$ cat src/rtl/vga_fb_arbiter.sv
// vga_fb_arbiter: single-port frame-buffer arbiter, VGA scan-out vs pixel writer.
// Define FB_UPSCALE_EN for a half-resolution buffer shown as 2x2 blocks.
module vga_fb_arbiter #(
  parameter int H_RES  = 640,
  parameter int V_RES  = 480,
  parameter int DATA_W = 12,
  parameter int ADDR_W = 19
) (
  input  logic              clk,
  input  logic              reset_n,
  input  logic              pix_tick,
  input  logic [9:0]        x_pixel,
  input  logic [9:0]        y_pixel,
  input  logic              DE,
  input  logic              wr_req,
  input  logic [ADDR_W-1:0] wr_addr,
  input  logic [DATA_W-1:0] wr_data,
  output logic              wr_ack,
  output logic              mem_en,
  output logic              mem_we,
  output logic [ADDR_W-1:0] mem_addr,
  output logic [DATA_W-1:0] mem_wdata,
  input  logic [DATA_W-1:0] mem_rdata,
  output logic [DATA_W-1:0] pix_data,
  output logic              pix_valid,
  output logic [7:0]        drop_cnt
);

`ifdef FB_UPSCALE_EN
  localparam int FB_W = H_RES / 2;
  localparam int FB_H = V_RES / 2;
`else
  localparam int FB_W = H_RES;
  localparam int FB_H = V_RES;
`endif
  localparam int FB_DEPTH = FB_W * FB_H;
  localparam logic [ADDR_W-1:0] FB_W_A = ADDR_W'(FB_W);
  localparam logic [ADDR_W-1:0] DEPTH_A = ADDR_W'(FB_DEPTH);

  typedef enum logic [1:0] {
    DISP,
    CAPT,
    WRITE_OK
  } state_e;

  state_e            state_q, state_d;
  logic [1:0]        slot_q, slot_d;
  logic              blank_q;
  logic [DATA_W-1:0] pix_data_q;
  logic              pix_valid_q;
  logic [7:0]        drop_q;
  logic              drop_inc;
  logic              disp_req;
  logic              oob;
  logic [ADDR_W-1:0] x_a, y_a, disp_addr;

`ifdef FB_UPSCALE_EN
  assign x_a = ADDR_W'(x_pixel >> 1);
  assign y_a = ADDR_W'(y_pixel >> 1);
`else
  assign x_a = ADDR_W'(x_pixel);
  assign y_a = ADDR_W'(y_pixel);
`endif
  assign disp_addr = y_a * FB_W_A + x_a;
  assign oob       = (wr_addr >= DEPTH_A);

  // slot position within the pixel; saturates when no strobe arrives
  always_comb begin
    slot_d = slot_q;
    if (pix_tick)
      slot_d = 2'd0;
    else if (slot_q != 2'd3)
      slot_d = slot_q + 2'd1;
  end

  assign disp_req = pix_tick & DE & (slot_d == 2'd0);

  // state of the current cycle and the memory/handshake outputs it implies
  always_comb begin
    state_d   = state_q;
    wr_ack    = 1'b0;
    mem_en    = 1'b0;
    mem_we    = 1'b0;
    mem_addr  = '0;
    mem_wdata = '0;
    drop_inc  = 1'b0;
    unique case (state_q)
      DISP:     state_d = CAPT;
      CAPT:     state_d = disp_req ? DISP : WRITE_OK;
      WRITE_OK: state_d = disp_req ? DISP : WRITE_OK;
      default:  state_d = WRITE_OK;
    endcase
    if (reset_n) begin
      if (state_d == DISP) begin
        mem_en   = 1'b1;
        mem_addr = disp_addr;
      end else if (wr_req) begin
        wr_ack = 1'b1;
        if (oob) begin
          drop_inc = 1'b1;
        end else begin
          mem_en    = 1'b1;
          mem_we    = 1'b1;
          mem_addr  = wr_addr;
          mem_wdata = wr_data;
        end
      end
    end
  end

  // state and slot registers
  always_ff @(posedge clk or negedge reset_n) begin
    if (!reset_n) begin
      state_q <= WRITE_OK;
      slot_q  <= 2'd3;
    end else begin
      state_q <= state_d;
      slot_q  <= slot_d;
    end
  end

  // capture read data (or black during blanking) one cycle after the slot
  always_ff @(posedge clk or negedge reset_n) begin
    if (!reset_n) begin
      blank_q     <= 1'b0;
      pix_data_q  <= '0;
      pix_valid_q <= 1'b0;
    end else begin
      blank_q     <= pix_tick & ~DE;
      pix_valid_q <= (state_d == CAPT) | blank_q;
      if (state_d == CAPT)
        pix_data_q <= mem_rdata;
      else if (blank_q)
        pix_data_q <= '0;
    end
  end

  // saturating count of dropped out-of-range writes
  always_ff @(posedge clk or negedge reset_n) begin
    if (!reset_n)
      drop_q <= '0;
    else if (drop_inc && drop_q != 8'hFF)
      drop_q <= drop_q + 8'd1;
  end

  assign pix_data  = pix_data_q;
  assign pix_valid = pix_valid_q;
  assign drop_cnt  = drop_q;

endmodule
$ cat config.mk
export PLATFORM = asap7
export DESIGN_NAME = vga_fb_arbiter
export DESIGN_NICKNAME = d
export VERILOG_FILES = /design/src/rtl/vga_fb_arbiter.sv
export SDC_FILE = /design/constraint.sdc
export NUM_CORES = 1
export LEC_CHECK = 0
export BUFFER_PORTS_ARGS = -buffer_cell BUFx2_ASAP7_75t_R
export CAP_MARGIN = 20
export CORE_UTILIZATION = 50
export CORNER = TC
export DETAILED_ROUTE_END_ITERATION = 8
export PLACE_DENSITY = 0.83
export SETUP_SLACK_MARGIN = 2.0
export SLEW_MARGIN = 15
export SYNTH_ARGS = -nofsm -noshare
export SYNTH_HDL_FRONTEND = slang
export SYNTH_SLANG_ARGS = --single-unit
export TNS_END_PERCENT = 5
$ cat constraint.sdc
# times in ps, capacitances in fF
create_clock -name clk -period 876 [get_ports clk]
set_input_delay 131.4 -clock clk [delete_from_list [all_inputs] [get_ports clk]]
set_output_delay 131.4 -clock clk [all_outputs]
set_load 2 [all_outputs]
## Word-level counts from Yosys, hierarchy flattened

Index checks and enable logic that the tools add are counted.

- $add $sub $neg: 3
- $mul: 1
- $lt $le $gt $ge: 1
- Eq/ne operators: 5
- Mux-type cells: 27
- Bitwise gates (word level): 5
- Reductions and logical operators: 6

Operators with widths:

| cell | count |
|---|---|
| $mux W19 | 4 |
| $mux W12 | 6 |
| $add A19 B10 Y19 | 1 |
| $ge A19 B19 Y1 const B | 1 |
| $mux W1 | 13 |
| $mul A10 B3 Y12 const B | 1 |
| $add A8 B1 Y8 const B | 1 |
| $ne A8 B8 Y1 const B | 1 |
| $logic_not A2 Y1 | 3 |
| $mux W2 | 3 |
| $eq A2 B1 Y1 const B | 2 |
| $pmux W2 S2 | 1 |
| $and A1 B1 Y1 | 3 |
| $add A2 B1 Y2 const B | 1 |
| $eq A2 B2 Y1 const B | 1 |
| $ne A2 B2 Y1 const B | 1 |
| $reduce_bool A2 Y1 | 1 |
| $reduce_or A2 Y1 | 1 |
| $logic_and A1 B1 Y1 | 1 |
| $not A1 Y1 | 1 |
| $or A1 B1 Y1 | 1 |

- Register bits after elaboration: 26
- Bits of input ports: 68
- Output and inout bits: 55
- Logic and storage cells: 54

## Depth between registers and ports, before layout

Gate-level depths: netlist of run 1.

- Depth after elaboration: 11
- Gate-level depth with buffers: 11
- Gate-level depth less buffers: 10

## Worst setup path after synthesis of run 1

No wires, ideal clock.

- Kind: input-to-output
- From: in y_pixel[2]
- To: out mem_addr[18]
- Arrival: 462.4 ps
- Required time: 744.6 ps
- Slack: 282.2 ps
- Stages: 11
- Buffers on the path: 1
- Cells stage by stage: BUFx6f AND2x2 FAx1 INVx1 OA211x2 OAI21x1 AO21x1 AND4x2 AND3x4 AND5x1 AO221x2

- Word-level cells in the longest chain between the ends: 4

RTL lines:

| element | RTL line | text |
|---|---|---|
| from (decl) | 13 | `input logic [9:0] y_pixel,` |
| $mul A10 B3 Y12 | 64 | `assign disp_addr = y_a * FB_W_A + x_a;` |
| $add A19 B10 Y19 | 64 |  |
| $mux W19 | 94 | `if (state_d == DISP) begin` |
| $mux W19 | 93 | `if (reset_n) begin` |
| to (decl) | 21 | `output logic [ADDR_W-1:0] mem_addr,` |

No other way between the ends.

## Worst setup path in the final report of run 1

Ends and elaborated chain as after synthesis.

==> results of run 1 <==
[critical path, delay by kind of cell]
kind / cells / cell delay [ps]
buffers and inverters: 3 / 83
adder cells (fa/ha/maj): 1 / 32
AO/OA/AOI/OAI: 4 / 116
AND/OR/NAND/NOR: 4 / 148
[per-layer routing]
| layer | vias to the layer above | GRT usage |
|---|---|---|
| M3 | 221 | 0.185 |
| M7 | - | 0 |
| M2 | 1618 | 0.176 |
| M6 | 0 | 0 |
| M5 | 0 | 0.0551 |
| M4 | 109 | 0.0253 |
| M1 | 1223 | - |
[state kept, by name (all words and copies together), names as in the netlist]
| register | count |
|---|---|
| pix_data | 12 |
| drop_cnt | 8 |
| state_q | 2 |
| blank_q | 1 |
| pix_valid | 1 |
[cells by family after synthesis]
group | Yosys count | synth area share
AOI/OAI and AO/OA | 65 | 0.193
xor gates and xnor gates | 31 | 0.142
adders and majority gates | 7 | 0.0297
buffers and inverters | 58 | 0.0915
DFF | 24 | 0.254
other | 1 | 0.00122
and+or+nand+nor | 105 | 0.289
[cell usage in the layout (no fill, tap or decap), types with 6 or more instances in the layout]
master / count
XOR2x2: 6
AO32x1: 14
AND3x1: 30
BUFx2: 125
OA21x2: 6
DFFASRHQNx1: 24
XNOR2x2: 18
NAND2x1: 15
AO21x1: 29
AND2x2: 12
TIEHIx1: 24
INVx1: 39
OR2x2: 6
OR3x1: 13
[worst max-delay path by stage]
stage / from / end / slack (ps)
6_report: y_pixel[2] / mem_addr[18] / 231
3_5_place_dp: y_pixel[2] / mem_addr[18] / 232
3_3_place_gp: y_pixel[2] / mem_addr[18] / 234
5_1_grt: y_pixel[2] / mem_addr[18] / 216
2_1_floorplan: y_pixel[2] / mem_addr[18] / 282
4_1_cts: y_pixel[2] / mem_addr[18] / 231
[power by group]
part / switching, uW / internal [uW] / total, uW
clock network: 9.84 / 4.05 / 13.9
registers: 9.03 / 47.5 / 56.5
logic: 54.3 / 52.3 / 107
total: 73.2 / 104 / 177
[final cells by class]
cell class                 instances  area, um2
tap                               62       1.81
timing repair buffer             122       8.89
inverter                          40       1.76
clock buffer                       3      0.219
clock inverter                     1     0.0729
fill                             402       24.2
tie                               24       1.05
sequential                        24       9.10
multi-input combinational        208       23.4
[stage by stage]
stage / util / power, uW / setup slack, ps / cell area, um2
floorplan: - / 137 / 282 / 36.8
global placement: 0.653 / 163 / 234 / 46.0
detailed placement: 0.653 / 165 / 232 / 46.0
CTS: 0.657 / 178 / 231 / 46.3
global route: 0.657 / 184 / 216 / 46.3
finish: 0.657 / 177 / 231 / 46.3
==> metrics, run 1 <==
status finished clean; final hold vios 0; worst IR drop on VDD approximately 0.00099 V; Top Metal Used M5; Post-Syn Area approximately 36 um2; power density over cell area 3820 mW/mm2; ANT nets after route 0; Overflow after GRT 0; HP Start drop_cnt[7]; yosys warns 1; crit path kind in2out; Yosys top cell by area DFFASRHQNx1; Worst R2R Start state_q[0]; setup_tns 0 ps; most used cell, CP BUFx2; syn_area_per_cell roughly 0.12 um2; hold depth 1; number of setup buffers added after CTS 0; total wire length about 840 um; post-CTS sizing 0; total CTS buffers 3; worst path required time ~740 ps; vias in the first global route 3060; initial DRC count 60; proportion of layout cells with a drive suffix above 1 0.457; Clock Latency Late Sink about 50 ps; FP Rows 31; Critical R2R Capture drop_cnt[7]; nets 493; DRC viols 0; fmax 1550 MHz; M2 Wirelength roughly 260 um; htree depth 1; M3 wire length roughly 400 um; ant diodes 0; Hold Buf Count CTS 0; post-synth cell types 39; root buf cell BUFx2; top cells by count, synth 39 x INVx1, 30 x AND3x1, 29 x AO21x1; ys async rst share 1.00; CP Cell Sequence BUFx2, AND2x2, FAx1, INVx1, OA211x2, OAI21x1, AO21x1, AND4x2, AND3x4, AND5x1, AO221x2, BUFx2; clock buffer depth 2; Slew HR 0.431; # setup viols final 0; TritonCTS clock tree built; post-synth top area share 0.254; MaxCap Viol Count 0; first drt pass iteration count 3; crit end category output pin; crit path launch type input pin; cell at the slowest stage of the critical path AND4x2; register area share after synthesis 0.254; WL per Instance about 1.7 um; PortBufs roughly 120; largest net degree at the start of global routing 31; Worst Max-Slew Pin Slew 182 ps; full die area between 100 and 150 um2; Final Max Tran Viols 0; dominant cell by count in the synthesized netlist INVx1; Area contributors post-synth DFFASRHQNx1 25%, XNOR2x2 8.1%, AND3x1 7.3%; dpl cells 480; Die X-Extent 10.5 um; unrepaired setup endpoints after global routing no; Hold Path Class reg2reg; Layout area overhead 29.3%; fin cells ~480; Initial Util 0.508; DR vias ~3200; Post-Synthesis Cells ~290; Leak Pwr between 0.03 and 0.04 uW; core box area slightly above 70 um2; Die Y 10.5 um; Ports between 100 and 150; worst-path maximum fanout 10; Hold Slack between 50 and 60 ps; register bit total from synthesis 24; drt via density around 6.6; Fin Clk Skew roughly 5.4 ps; final period utilization 0.736; clk sinks 24; Tot GR Track Use 0.0902; FF-to-FF path depth 8; GP Congestion ~0.54; Clock Pin Slew Worst Setup and Hold Paths around 40 ps; WL M4 just over 80 um; Final HPWL DP roughly 700 um; arrival time worst endpoint 513 ps; min cycle time layout about 640 ps; first-pass GRT wire length between 1000 and 1500 um; CP peak stage delay 42 ps; hold worst-path end drop_cnt[7]; Main synth FF type DFFASRHQNx1; r2r setup slk 438 ps
No activity file was read; power rests on OpenSTA's default activity.
==> run 2, diff against run 1 <==
--- a/config.mk
+++ b/config.mk
@@ -7,10 +7,10 @@
 export LEC_CHECK = 0
 export BUFFER_PORTS_ARGS = -buffer_cell BUFx2_ASAP7_75t_R
 export CAP_MARGIN = 20
-export CORE_UTILIZATION = 50
+export CORE_UTILIZATION = 45
 export CORNER = TC
 export DETAILED_ROUTE_END_ITERATION = 8
-export PLACE_DENSITY = 0.83
+export PLACE_DENSITY = 0.79
 export SETUP_SLACK_MARGIN = 2.0
 export SLEW_MARGIN = 15
 export SYNTH_ARGS = -nofsm -noshare
==> constraint.sdc (replaced) <==
# times in ps, capacitances in fF
create_clock -name clk -period 540 [get_ports clk]
set_input_delay 81 -clock clk [delete_from_list [all_inputs] [get_ports clk]]
set_output_delay 81 -clock clk [all_outputs]
set_load 2 [all_outputs]
==> metrics, run 2 (synthesis results as in run 1) <==
Final Max Tran Viols 0 (unchanged); cell at the slowest stage of the critical path AND4x2; Tot GR Track Use 0.0880 (-0.00218); setup_tns 0 ps (unchanged); Flop pwr share 0.316 (-0.003); number of setup buffers added after CTS 0 (unchanged); # setup viols final 0 (unchanged); CP peak stage delay 42 ps (about the same); root buf cell BUFx2; M2 Wirelength 278 um (+6.5%); final core area utilization 0.614 (-0.0428); PortBufs 122 (unchanged); htree depth 1 (unchanged); DRC viols 0 (unchanged); worst IR drop on VDD 0.00187 V (+89%); FF-to-FF path depth 9 (+1); Net Sw Power 119 uW (+63%); min cycle time layout a little over 500 ps; grt M3 use 0.176 (-0.00951); Hold Path Class in2async; Logic pwr share 0.605 (+0.003); TritonCTS clock tree built; most frequent cells in the layout 125 x BUFx2, 39 x INVx1, 30 x AND3x1, 29 x AO21x1; cell family with most CP delay simple AND/OR/NAND/NOR gates; crit end category output pin; switching share of power 0.412 (-0.000972); WL M4 68 um (-18%); M3 wire length 415 um (+3.2%); proportion of layout cells with a drive suffix above 1 0.466 (+0.00885); ANT nets after route 0 (unchanged); part of the power in the clock network 0.079 (about the same); clk sinks 24 (unchanged); final hold vios 0 (unchanged); Die X-Extent 10.9 um (+4.4%); clock buffer depth 2 (unchanged); Design Area, Final 47.0 um2 (+1.4%); Initial Util 0.468 (-0.0399); Overflow after GRT 0 (unchanged); total CTS buffers 3 (unchanged); M2 GRT Util 0.180 (+0.00391); core box area 76.5 um2 (+8.5%); power density over cell area 6150 mW/mm2 (+61%); Worst Max-Slew Pin Slew 113 ps (-68.9 ps); Cell Int Power 170 uW (+64%); total wire length 868 um (+2.8%); post-CTS sizing 0 (unchanged); FP Rows 32 (+3.2%); MaxCap Viol Count 0 (unchanged); status finished clean; Layout area overhead 31.1%; Worst R2R Start state_q[1]; crit path launch type input pin; most common cell after layout, fill and taps aside BUFx2; GP Congestion 0.526 (-3.5%); unrepaired setup endpoints after global routing no; Critical R2R Capture drop_cnt[7]; Buf/Inv on CP 3 (unchanged); nets 500 (+1.4%); DR vias 3258 (+2.7%); first-pass GRT wire length 1400 um (+5.9%); ant diodes 0 (unchanged); worst path required time 459 ps (-286 ps); fmax between 1500 and 2000 MHz; largest net degree at the start of global routing 31 (unchanged); CP Cell Sequence BUFx2, AND2x2, FAx1, INVx1, OA211x2, OAI21x1, AO21x1, AND4x2, AND3x4, AND5x1, AO221x2, BUFx2; arrival time worst endpoint 439 ps (-74 ps); Fin Clk Skew 4.72 ps (-0.719 ps); first drt pass iteration count 4 (+1); final period utilization 0.963; most used cell, CP BUFx2; initial DRC count 38 (-37%); Clock Pin Slew Worst Setup and Hold Paths 41 ps (about the same); vias in the first global route 3098 (+1.2%); post-place instance area 46.7 um2 (+1.5%); Hold Buf Count CTS 0 (unchanged); WL per Instance 1.76 um (+0.97%); full die area 119 um2 (+8.9%); Slew HR 0.646 (+0.215); Die Y 10.9 um (+4.4%); Clock Latency Late Sink 50 ps (about the same); Final HPWL DP 726 um (+1.9%); worst-path maximum fanout 5 (-5); max FFs per register 12 (unchanged); busiest grt layer M2; M4 usage 0.0173 (-0.00807); r2r setup slk 147 ps (-292 ps); crit path kind in2out; drt via density 6.61 (+0.87%); Leak Pwr 0.0359 uW (+2.3%); Ports 123 (unchanged)
## run 2: cell count changes in the layout (fill, tap and decap cells not counted), sizes merged
cell / before / now
BUF: 125 / 132
## run 2: final cells by class
type | instances | area, um2
Tie cell | 24 | 1.05
Clock inverter | 1 | 0.0729
Timing Repair Buffer | 129 | 9.51
Fill cell | 442 | 29.5
Multi-Input combinational cell | 208 | 23.4
Tap cell | 64 | 1.87
Clock buffer | 3 | 0.219
Sequential cell | 24 | 9.10
Inverter | 40 | 1.76
## run 2: worst max-delay path by stage
| stage | from | endpoint | slack, ps | depth (start not counted) |
|---|---|---|---|---|
| after floorplan | y_pixel[2] | mem_addr[18] | 47 | 11 |
| after global placement | y_pixel[2] | mem_addr[18] | 22 | 12 |
| after detailed placement | y_pixel[2] | mem_addr[18] | 20 | 12 |
| after CTS | y_pixel[2] | mem_addr[18] | 20 | 12 |
| after global routing | y_pixel[2] | mem_addr[18] | 6 | 12 |
| final | y_pixel[2] | mem_addr[18] | 20 | 12 |
## run 2: stage by stage
step / hold slack, ps / worst slack, ps / power (uW) / instances
final: 22.1 / 20.0 / 289 / 493
after global placement: 59.5 / 22.1 / 266 / 489
after detailed placement: 59.6 / 20.3 / 269 / 489
after CTS: 21.1 / 19.6 / 290 / 493
after floorplan: 54.3 / 47.0 / 222 / 314
after global routing: 20.2 / 6.25 / 301 / 493
## run 2: power groups by stage
stage	Sequential (uW)	Combinational (uW)	Clock (uW)
CTS	91.4	176	23.1
finish	91.4	175	22.9
floorplan	91.5	130	0
detailed placement	93.4	175	0
global placement	93.0	173	0
global route	92.8	184	24.4
## run 2: worst reg2reg max path: cells and delay by family, from the launching register on
kind,cells,stage delay (ps)
simple gates,6,201
compound gates,1,15
buf+inv,1,42
flops,1,80
xor+xnor,1,36
## run 2: routing by layer
metal | up-vias | share of wire
M1 | 1239 | -
M4 | 114 | 0.078
M7 | - | 0
M6 | 0 | 0
M3 | 230 | 0.48
M5 | 0 | 0.12
M2 | 1675 | 0.32
==> run 3, diff against run 2 <==
==> constraint.sdc (replaced) <==
# times in ps, capacitances in fF
create_clock -name clk -period 540 [get_ports clk]
set_input_delay 108 -clock clk [delete_from_list [all_inputs] [get_ports clk]]
set_output_delay 108 -clock clk [all_outputs]
set_load 2 [all_outputs]
==> metrics, run 3 (synthesis results as in run 1) <==
root buf cell BUFx2; most common cell after layout, fill and taps aside BUFx2; vias in the first global route 3128 (+0.97%); Post-Place Setup Slack -13.8 ps (-34.1 ps); Setup WS post-layout 0.179 ps (-19.8 ps); arrival time worst endpoint 432 ps (-7 ps); Die Y 10.9 um (unchanged); largest net degree at the start of global routing 28 (-9.7%); Hold Buf Count CTS 0 (unchanged); total wire length 863 um (-0.58%); min cycle time layout 540 ps (+19.8 ps); PortBufs 122 (unchanged); DRC viols 0 (unchanged); worst-path maximum fanout 5 (unchanged); first drt pass iteration count 3 (-1); worst path required time 432 ps (-27 ps); ant diodes 0 (unchanged); core box area 76.5 um2 (unchanged); TritonCTS clock tree built; nets 521 (+4.2%); ANT nets after route 0 (unchanged); Ports 123 (unchanged); final period utilization 1.00 (+0.0367); Final Max Tran Viols 0 (unchanged); WL per Instance 1.68 um (-4.6%); most frequent cells in the layout 120 x BUFx2, 39 x INVx1, 30 x AND3x1, 29 x AO21x1, 29 x BUFx3; max FFs per register 12 (unchanged); Final HPWL DP 727 um (+0.23%); final core area utilization 0.647 (+0.0326); crit end category output pin; # setup viols final 0 (unchanged); Hold Path Class reg2reg; Overflow after GRT 0 (unchanged); MaxCap Viol Count 0 (unchanged); fmax 1850 MHz (-3.7%); proportion of layout cells with a drive suffix above 1 0.493 (+0.0271); M4 usage 0.0299 (+0.0126); Clock Latency Late Sink 50 ps (about the same); clock buffer depth 2 (unchanged); busiest grt layer M2; Die X-Extent 10.9 um (unchanged); clk sinks 24 (unchanged); first-pass GRT wire length 1410 um (+0.64%); htree depth 1 (unchanged); drt via density 6.24 (-5.6%); Initial Util 0.468 (unchanged); total CTS buffers 3 (unchanged); worst IR drop on VDD 0.00238 V (+27%); Leak Pwr 0.0396 uW (+10%); M2 GRT Util 0.186 (+0.00609); Layout area overhead 38.1%; Worst Max-Slew Pin Slew 114 ps (+0.654 ps); initial DRC count 78 (+110%); Slew HR 0.644 (-0.00205); crit path kind in2out; crit path launch type input pin; status finished clean; unrepaired setup endpoints after global routing yes; final hold vios 0 (unchanged); GP Congestion 0.552 (+5.0%); hold depth 1; grt M3 use 0.172 (-0.00358); full die area 119 um2 (unchanged); fin cells 514 (+4.3%); dpl cells 509 (+4.1%); Tot GR Track Use 0.0864 (-0.00156); Fin Clk Skew 5.12 ps (+0.398 ps); FF-to-FF path depth 8 (-1); power density over cell area 5980 mW/mm2 (-2.8%); FP Rows 32 (unchanged); Clock Pin Slew Worst Setup and Hold Paths 41 ps (about the same); DR vias 3206 (-1.6%)
==> run 3: cell types whose count changed in the layout (fill, tap and decap cells not counted), sizes merged <==
| cell | delta |
|---|---|
| BUF | +21 |
==> run 3: power by group <==
| part | switching (uW) | internal (uW) | leakage, uW | total (uW) |
|---|---|---|---|---|
| Combinational | 89.4 | 92.4 | 0.0352 | 182 |
| Sequential | 14.4 | 77.0 | 0.00408 | 91.5 |
| Clock | 16.2 | 6.58 | 0.000281 | 22.8 |
| Total | 120 | 176 | 0.0396 | 296 |
==> run 3: area by class of cell <==
type | count | area, um2
Fill cell | 439 | 27.0
Multi-Input combinational cell | 208 | 23.6
Timing Repair Buffer | 150 | 11.8
Sequential cell | 24 | 9.10
Tap cell | 64 | 1.87
Inverter | 40 | 1.76
Tie cell | 24 | 1.05
Clock buffer | 3 | 0.219
Clock inverter | 1 | 0.0729
==> run 3: critical path, cell delays in order <==
cell     delay, ps
BUFx12f         13
AND2x4          18
FAx1            25
INVx1           28
OA211x2         38
OAI21x1         21
AO21x1          27
AND4x2          38
AND3x4          32
AND5x2          41
AO221x2         24
BUFx6f          18
==> run 3: worst paths after layout <==
kind                              from  slack, ps           end
setup / recovery            y_pixel[2]        0.2  mem_addr[18]
hold / removal             drop_cnt[7]         57   drop_cnt[7]
setup reg to reg            state_q[1]        152   drop_cnt[7]
hold reg to reg            drop_cnt[7]         57   drop_cnt[7]
max in group asynchronous      reset_n        411    state_q[1]
min in group asynchronous      reset_n         81    state_q[0]
==> run 3: timing repair <==
| action | CTS | global route |
|---|---|---|
| hold endpoints to repair | 0 | 0 |
| resized for setup | 12 | 2 |
| pin swaps | 18 | 3 |
| setup buffers | 1 | 0 |
| setup endpoints to repair | 3 | 4 |
==> run 3: metrics by stage <==
stage / instance area [um2] / hold WS (ps) / power, uW / TNS (ps)
after floorplan: 37.0 / 56.5 / 222 / 0
after global placement: 48.5 / 58.9 / 272 / -12.0
after detailed placement: 48.5 / 59.7 / 274 / -17.8
after CTS: 49.5 / 57.5 / 297 / -0.448
after global routing: 49.5 / 59.4 / 308 / -10.5
final: 49.5 / 57.5 / 296 / 0
==> run 3: routing by layer <==
metal	part of all wire	up-vias	routed length, um
M1	-	1281	-
M2	0.34	1648	295
M3	0.48	203	410
M4	0.11	74	92
M5	0.074	0	64
M6	0	0	0
M7	0	-	0
